<file path="config.mk">
export PLATFORM = ihp-sg13g2
export DESIGN_NAME = fp32_tap_reducer
export DESIGN_NICKNAME = d
export VERILOG_FILES = /design/src/rtl/fp32_tap_reducer.sv
export SDC_FILE = /design/constraint.sdc
export NUM_CORES = 1
export LEC_CHECK = 0
export BUFFER_PORTS_ARGS = -buffer_cell sg13g2_buf_2
export CAP_MARGIN = 20
export CORE_MARGIN = 17
export CORE_UTILIZATION = 40
export DETAILED_ROUTE_END_ITERATION = 16
export SLEW_MARGIN = 20
export SYNTH_ARGS = -nofsm -noshare
export SYNTH_HDL_FRONTEND = slang
export SYNTH_SLANG_ARGS = --single-unit
</file>
<file path="constraint.sdc">
create_clock -name clk -period 1.57 [get_ports clk]
set_input_delay 0.314 -clock clk [delete_from_list [all_inputs] [get_ports clk]]
set_output_delay 0.314 -clock clk [all_outputs]
set_load 0.03 [all_outputs]
</file>
<file path="src/rtl/fp32_tap_reducer.sv">
// Buffers a burst of NTAPS fp32 tap products and reduces them to one sum with a pairwise
// adder tree, time-multiplexed onto a single external pipelined fp32 adder.
module fp32_tap_reducer #(
  parameter int unsigned NTAPS   = 8,
  parameter int unsigned ADD_LAT = 4
) (
  input  logic        clk,
  input  logic        rstn,
  input  logic [31:0] prod_in,
  input  logic        prod_valid,
  output logic        prod_ready,
  output logic [31:0] add_a,
  output logic [31:0] add_b,
  output logic        add_op,
  output logic        add_vin,
  input  logic [31:0] add_res,
  input  logic        add_vout,
  output logic [31:0] sum_out,
  output logic        sum_valid,
  output logic        err
);

  localparam int unsigned AW = $clog2(NTAPS);
  localparam int unsigned DW = $clog2(ADD_LAT + 1);

  typedef enum logic [1:0] {StFill, StIssue, StWait, StDone} state_e;

  state_e        state_q, state_d;
  logic [31:0]   tap_q [NTAPS];
  logic [AW-1:0] wr_cnt_q, wr_cnt_d;
  logic [AW-1:0] iss_cnt_q, iss_cnt_d;
  logic [AW-1:0] rd_cnt_q, rd_cnt_d;
  logic [AW-1:0] n_q, n_d;
  logic [31:0]   sum_out_q, sum_out_d;
  logic          err_q, err_d;
  logic [DW-1:0] drain_q, drain_d;

  logic          tap_we;
  logic [AW-1:0] tap_wa;
  logic [31:0]   tap_wd;
  logic [AW-1:0] idx_a, idx_b;
  logic          vout_ok;

  assign add_op    = 1'b0;
  assign sum_out   = sum_out_q;
  assign err       = err_q;
  assign idx_a     = iss_cnt_q << 1;
  assign idx_b     = idx_a | AW'(1);
  // Results still in flight from before a reset are ignored until the drain window expires.
  assign vout_ok   = add_vout && (drain_q == '0);

  always_comb begin
    state_d    = state_q;
    wr_cnt_d   = wr_cnt_q;
    iss_cnt_d  = iss_cnt_q;
    rd_cnt_d   = rd_cnt_q;
    n_d        = n_q;
    sum_out_d  = sum_out_q;
    err_d      = err_q;
    drain_d    = (drain_q != '0) ? drain_q - DW'(1) : drain_q;
    prod_ready = 1'b0;
    add_vin    = 1'b0;
    add_a      = '0;
    add_b      = '0;
    sum_valid  = 1'b0;
    tap_we     = 1'b0;
    tap_wa     = '0;
    tap_wd     = '0;

    if (vout_ok && (state_q != StWait || rd_cnt_q == n_q)) begin
      err_d = 1'b1;
    end

    unique case (state_q)
      StFill: begin
        prod_ready = 1'b1;
        if (prod_valid) begin
          tap_we = 1'b1;
          tap_wa = wr_cnt_q;
          tap_wd = prod_in;
          if (wr_cnt_q == AW'(NTAPS - 1)) begin
            wr_cnt_d  = '0;
            iss_cnt_d = '0;
            n_d       = AW'(NTAPS / 2);
            state_d   = StIssue;
          end else begin
            wr_cnt_d = wr_cnt_q + AW'(1);
          end
        end
      end
      StIssue: begin
        add_vin = 1'b1;
        add_a   = tap_q[idx_a];
        add_b   = tap_q[idx_b];
        if (iss_cnt_q == n_q - AW'(1)) begin
          iss_cnt_d = '0;
          rd_cnt_d  = '0;
          state_d   = StWait;
        end else begin
          iss_cnt_d = iss_cnt_q + AW'(1);
        end
      end
      StWait: begin
        if (vout_ok && rd_cnt_q != n_q) begin
          tap_we = 1'b1;
          tap_wa = rd_cnt_q;
          tap_wd = add_res;
          if (rd_cnt_q == n_q - AW'(1)) begin
            rd_cnt_d = '0;
            if (n_q == AW'(1)) begin
              // Final result is the new tap 0; capture it now so it is valid alongside the strobe.
              sum_out_d = add_res;
              state_d   = StDone;
            end else begin
              n_d     = n_q >> 1;
              state_d = StIssue;
            end
          end else begin
            rd_cnt_d = rd_cnt_q + AW'(1);
          end
        end
      end
      StDone: begin
        sum_valid = 1'b1;
        wr_cnt_d  = '0;
        iss_cnt_d = '0;
        rd_cnt_d  = '0;
        state_d   = StFill;
      end
      default: state_d = StFill;
    endcase
  end

  always_ff @(posedge clk or negedge rstn) begin
    if (!rstn) begin
      state_q   <= StFill;
      wr_cnt_q  <= '0;
      iss_cnt_q <= '0;
      rd_cnt_q  <= '0;
      n_q       <= '0;
      sum_out_q <= '0;
      err_q     <= 1'b0;
      drain_q   <= DW'(ADD_LAT);
    end else begin
      state_q   <= state_d;
      wr_cnt_q  <= wr_cnt_d;
      iss_cnt_q <= iss_cnt_d;
      rd_cnt_q  <= rd_cnt_d;
      n_q       <= n_d;
      sum_out_q <= sum_out_d;
      err_q     <= err_d;
      drain_q   <= drain_d;
    end
  end

  always_ff @(posedge clk or negedge rstn) begin
    if (!rstn) begin
      for (int i = 0; i < NTAPS; i++) begin
        tap_q[i] <= '0;
      end
    end else if (tap_we) begin
      tap_q[tap_wa] <= tap_wd;
    end
  end

endmodule

</file>
==> metrics.csv, run 1 <==
metric;value;unit
final_cell_mix;299 x dfrbpq_1, 212 x buf_2, 145 x o21ai_1, 140 x nand2_1;
row_count;67;
finalNonFillerCells;1652;
ys_ff_latch;306;
pre_cts_ws;-0.117;ns
cts-root-buf;buf_8;
grt_pass1_wl;81100;um
yosys_warnings;1;
cpPeakStageDelay;0.23;ns
io_pins;169;
relSlewSlack;84.7;%
layout_commonest_cell;dfrbpq_1;
cts.clk_slew.worst_paths;0.03;ns
slew_violations;0;
internal-power;23800;uW
r2r_slack;0.07;ns
drv_fanout;0;
tightestPinTransition;0.382;ns
post_drt_via_cell_ratio;6.46;
total_power;32100;uW
synthFlopType;dfrbpq_1;
critPathArrivalTime;1.21;ns
hold_class;in2reg;
worst_slack;0.0478;ns
cts_buffers;48;
syn_avg_cell_area;20.6;sq um
cp.depth;6;
layout-drive-gt1-share;24.9;%
cp_common_cell;buf_8;
syn-instance-count;1277;
rsz0062_at_grt;yes;
drv_cap;0;
tap_cells;0;
critical_path_required;1.26;ns
seq_area_frac_synth;56.9;%
grt_max_degree;9;
dr_total_vias;10667;
initial_core_util;40.6;%
power.switching;8320;uW
p_leak;2.32;uW
wire_per_inst;32.2;um
die_w;291;um
comb_power_share;31.7;%
grt_pass1_vias;11342;
grt_usage;8.12;%
drt_iter0_drc;434;
cp-startpoint;iss_cnt_q[0];
area_growth;20.9;%
first_pass_iters;4;
r2r_end;tap_q[241];
critPathBufInv;4;
clock_latency;0.31;ns
cp_top_family;buffers and inverters;
hold_viol;0;
swShare;25.9;%
antenna_found_initial;0;
die_area;0.0844;sq mm
startpoint_type;flop;
r2r-start;rd_cnt_q[2];
drc;0;
cts.path.max_buffers;3;
setup.worst_path.end;add_a[7];
drt-total-wl;53200;um
synth_nets;1345;
seqPwrFrac;48.1;%
drt.antenna.violating_nets;0;
fin_crit_sh;97.0;%
place.gp.congestion;0.539;
rr_worst_depth;11;
fin_skew;0.00763;ns
coreArea;0.0648;sq mm
final_util;49.1;%
syn_area;0.0263;sq mm
clockPowerShare;20.2;%
worst-path-max-fanout;8;
placed_cells;1578;
cpMaxStageDelayCell;mux4_1;
n_antenna_cell;0;
cts_max_level;3;
max_clock_freq;0.657;GHz
overflow;0;
cts_tree;done;
max-vdd-ir-drop;18.5;mV
status;complete, no violations;
die_y;291;um
finalSetupViolCount;0;
fin_nets;1720;
cts_sinks;306;
period_needed;1.52;ns
hpwl;40700;um
portBuffers;167;
min_path_cells;2;
endpoint_kind;output pin;
powerDensity;1010;mW/mm^2
crit_type;reg2out;
synth_cell_types;32;
path_cells;buf_8 -> buf_8 -> buf_16 -> mux4_1 -> and2_2 -> buf_4;
==> logic make-up after synthesis <==
group / count (synthesis) / share of synthesized area (%)
XOR/XNOR: 8 / 0.441
buffers and inverters: 144 / 7.46
other: 1 / 0.0276
flip-flops: 306 / 56.9
AND/OR/NAND/NOR: 397 / 12.0
multiplexers: 98 / 11.6
AO/OA/AOI/OAI: 323 / 11.5
==> power groups by stage <==
stage / Clock, uW / Sequential, uW / Combinational [uW]
2_1_floorplan: 0 / 15300 / 6650
3_3_place_gp: 0 / 15500 / 9370
3_5_place_dp: 0 / 15500 / 9520
4_1_cts: 6530 / 15500 / 9820
5_1_grt: 6800 / 15700 / 11100
6_report: 6480 / 15500 / 10200
==> registers in the layout (all words and copies together) (netlist names) <==
signal     flops
tap_q        256
sum_out       32
drain_q        3
iss_cnt_q      3
n_q            3
rd_cnt_q       3
wr_cnt_q       3
state_q        2
err            1
==> routing by layer <==
metal	wire [um]	track usage, %
Metal5	0	0
Metal2	27200	19.0
Metal3	25200	13.9
Metal4	827	0.0304
==> worst min path at each step <==
stage / startpoint / endpoint
3_5_place_dp: tap_q[16] / tap_q[16]
2_1_floorplan: drain_q[0] / drain_q[0]
5_1_grt: add_res[17] / sum_out[17]
6_report: add_res[23] / sum_out[23]
3_3_place_gp: tap_q[113] / tap_q[113]
4_1_cts: add_res[17] / sum_out[17]
==> layout make-up <==
| cell class | count | area, sq um |
|---|---|---|
| inverters | 4 | 21.8 |
| clock buffers | 50 | 2070 |
| repair buffers | 465 | 5330 |
| flip-flops and latches | 306 | 15000 |
| tie cells | 1 | 7.26 |
| fillers | 3565 | 33000 |
| multi-input cells | 826 | 9410 |
==> synthesized netlist by cell type (2+ instances only) <==
cell	instances	share of area, %
a221oi_1	2	0.11
a21o_1	5	0.24
nand4_1	3	0.12
nor4_2	2	0.17
nor2_2	3	0.12
o21ai_1	145	5.0
xnor2_1	5	0.28
mux4_1	64	9.3
and3_1	3	0.14
mux2_1	34	2.3
xor2_1	3	0.17
nor2b_1	4	0.14
nor2_1	135	3.7
nand3_1	9	0.31
and2_1	72	2.5
a22oi_1	35	1.4
buf_2	40	1.4
inv_1	4	0.083
or2_1	6	0.21
nand2b_1	9	0.31
buf_4	32	1.8
buf_1	30	0.83
nand2_1	140	3.9
buf_8	38	3.4
dfrbpq_1	306	57
a21oi_1	136	4.7
and4_1	2	0.11
nor3_1	6	0.21
==> stage by stage <==
step | hold WS (ns) | TNS, ns | instance area (sq um)
final | 0.205 | 0 | 31800
after floorplan | 0.261 | 0 | 26300
after global routing | 0.162 | -0.694 | 31800
after global placement | 0.271 | -1.40 | 28900
after CTS | 0.167 | -0.00214 | 31300
after detailed placement | 0.276 | -4.64 | 28900
==> repair_timing <==
item,4_1_cts,5_1_grt
pin swaps,1,13
setup endpoints to repair,82,290
hold buffers,0,0
cloned,0,0
setup buffers,3,21
resized for setup,39,77
(Power assumes the default switching activity.)
==> inputs of run 2 (changes only) <==
--- a/config.mk
+++ b/config.mk
@@ -10,6 +10,7 @@
 export CORE_MARGIN = 17
 export CORE_UTILIZATION = 40
 export DETAILED_ROUTE_END_ITERATION = 16
+export PLACE_DENSITY = 0.64
 export SLEW_MARGIN = 20
 export SYNTH_ARGS = -nofsm -noshare
 export SYNTH_HDL_FRONTEND = slang
==> metrics.csv, run 2 (synthesized netlist as in run 1, its figures left out) <==
metric;value;unit
cts.clk_slew.worst_paths;0.03;ns
initial_core_util;40.6;%
grt_pass1_wl;80500;um
max_clock_freq;0.647;GHz
slew_violations;0;
post_drt_via_cell_ratio;6.45;
powerDensity;1020;mW/mm^2
n_antenna_cell;0;
cts-root-buf;buf_8;
hold_viol;0;
p_leak;2.30;uW
row_count;67;
status;complete, no violations;
grt_pass1_vias;11296;
startpoint_type;flop;
crit_type;reg2out;
place.gp.congestion;0.527;
cts_buffers;48;
pre_cts_ws;-0.203;ns
io_pins;169;
period_needed;1.54;ns
clock_latency;0.30;ns
hold_class;in2reg;
coreArea;0.0648;sq mm
layout-drive-gt1-share;26.2;%
cpMaxStageDelayCell;mux4_1;
overflow;0;
die_area;0.0844;sq mm
critPathBufInv;3;
max-vdd-ir-drop;20.5;mV
hold_path.startpoint;add_res[30];
cts_tree;done;
area_growth;23.2;%
endpoint_kind;output pin;
hpwl;40100;um
drc;0;
hold_ws;0.206;ns
drt_iter0_drc;498;
critical_path_required;1.26;ns
r2r-start;drain_q[2];
tap_cells;0;
critPathArrivalTime;1.23;ns
relSlewSlack;89.4;%
fin_nets;1721;
die_y;291;um
postCtsHoldBufs;0;
drt.antenna.violating_nets;0;
grt_max_degree;9;
path_cells;buf_8 -> buf_8 -> mux4_1 -> and2_1 -> buf_4;
cts_max_level;3;
antenna_found_initial;0;
fin_skew;0.00714;ns
cp-startpoint;iss_cnt_q[0];
finalSetupViolCount;0;
final_cell_mix;298 x dfrbpq_1, 185 x buf_2, 145 x o21ai_1, 140 x nand2_1;
layout_commonest_cell;dfrbpq_1;
cp_top_family;buffers and inverters;
largest_reg_flops;256;
cts_sinks;306;
die_w;291;um
portBuffers;167;
fin_crit_sh;98.4;%
drv_cap;0;
drv_fanout;0;
top_register;tap_q;
first_pass_iters;5;
wire_per_inst;31.8;um
dr_total_vias;10658;
tightestPinTransition;0.265;ns
worst_slack;0.0252;ns
worst-path-max-fanout;7;
drt-total-wl;52600;um
cts.path.max_buffers;3;
cp_common_cell;buf_8;
cpPeakStageDelay;0.27;ns
rsz0062_at_grt;yes;
grt_usage;8.00;%
-- run 2: changes by cell type in the layout (fill, tap and decap cells not counted), moves of 4 or more --
cell,change
buf_1,-19
buf_2,-27
buf_8,+17
buf_16,+4
buf_4,+26
-- run 2: what timing repair did --
item / 4_1_cts / 5_1_grt
setup endpoints to repair: 79 / 312
gates cloned: 0 / 0
gates resized for setup: 49 / 124
setup buffers: 7 / 25
pin swaps: 4 / 34
-- run 2: per-stage QoR --
step                power [uW]  utilization, %  setup TNS [ns]  std cells  cell area (sq um)
floorplan                22000               -               0       1277              26300
CTS                      31900            48.4          -0.133       1628              31300
finish                   32900            50.0               0       1653              32400
detailed placement       25100            44.7           -8.01       1571              28900
global placement         24800            44.6           -2.33       1568              28900
global route             34300            50.0           -1.88       1653              32400
-- run 2: per-layer routing --
metal / vias to the layer above / routed length, um / GRT usage (%)
Metal1: 5491 / - / -
Metal2: 5015 / 27400 / 18.9
Metal3: 148 / 24300 / 13.4
Metal4: 4 / 930 / 0.192
Metal5: - / 25 / 0
-- run 2: report_power, final --
| part | total, uW | switching [uW] | internal, uW |
|---|---|---|---|
| clock network | 6470 | 2260 | 4200 |
| logic | 11000 | 5170 | 5810 |
| registers | 15500 | 973 | 14500 |
| total | 32900 | 8410 | 24500 |
-- run 2: worst paths after layout --
path                               endpoint  slack [ns]  depth (start not counted)
worst max-delay path              add_a[21]        0.03                          5
worst min-delay path            sum_out[30]        0.21                          2
worst max register to register    tap_q[38]        0.03                         10
worst min register to register   tap_q[116]        0.28                          2
max in group asynchronous        tap_q[152]        0.72                          4
min in group asynchronous        tap_q[209]        0.45                          2
-- run 2: layout make-up --
type                       count  area, sq um
fill                        3514        32400
sequential                   306        15000
multi-input combinational    826         9410
timing repair buffer         466         5910
clock buffer                  50         2070
inverter                       4         21.8
tie                            1         7.26
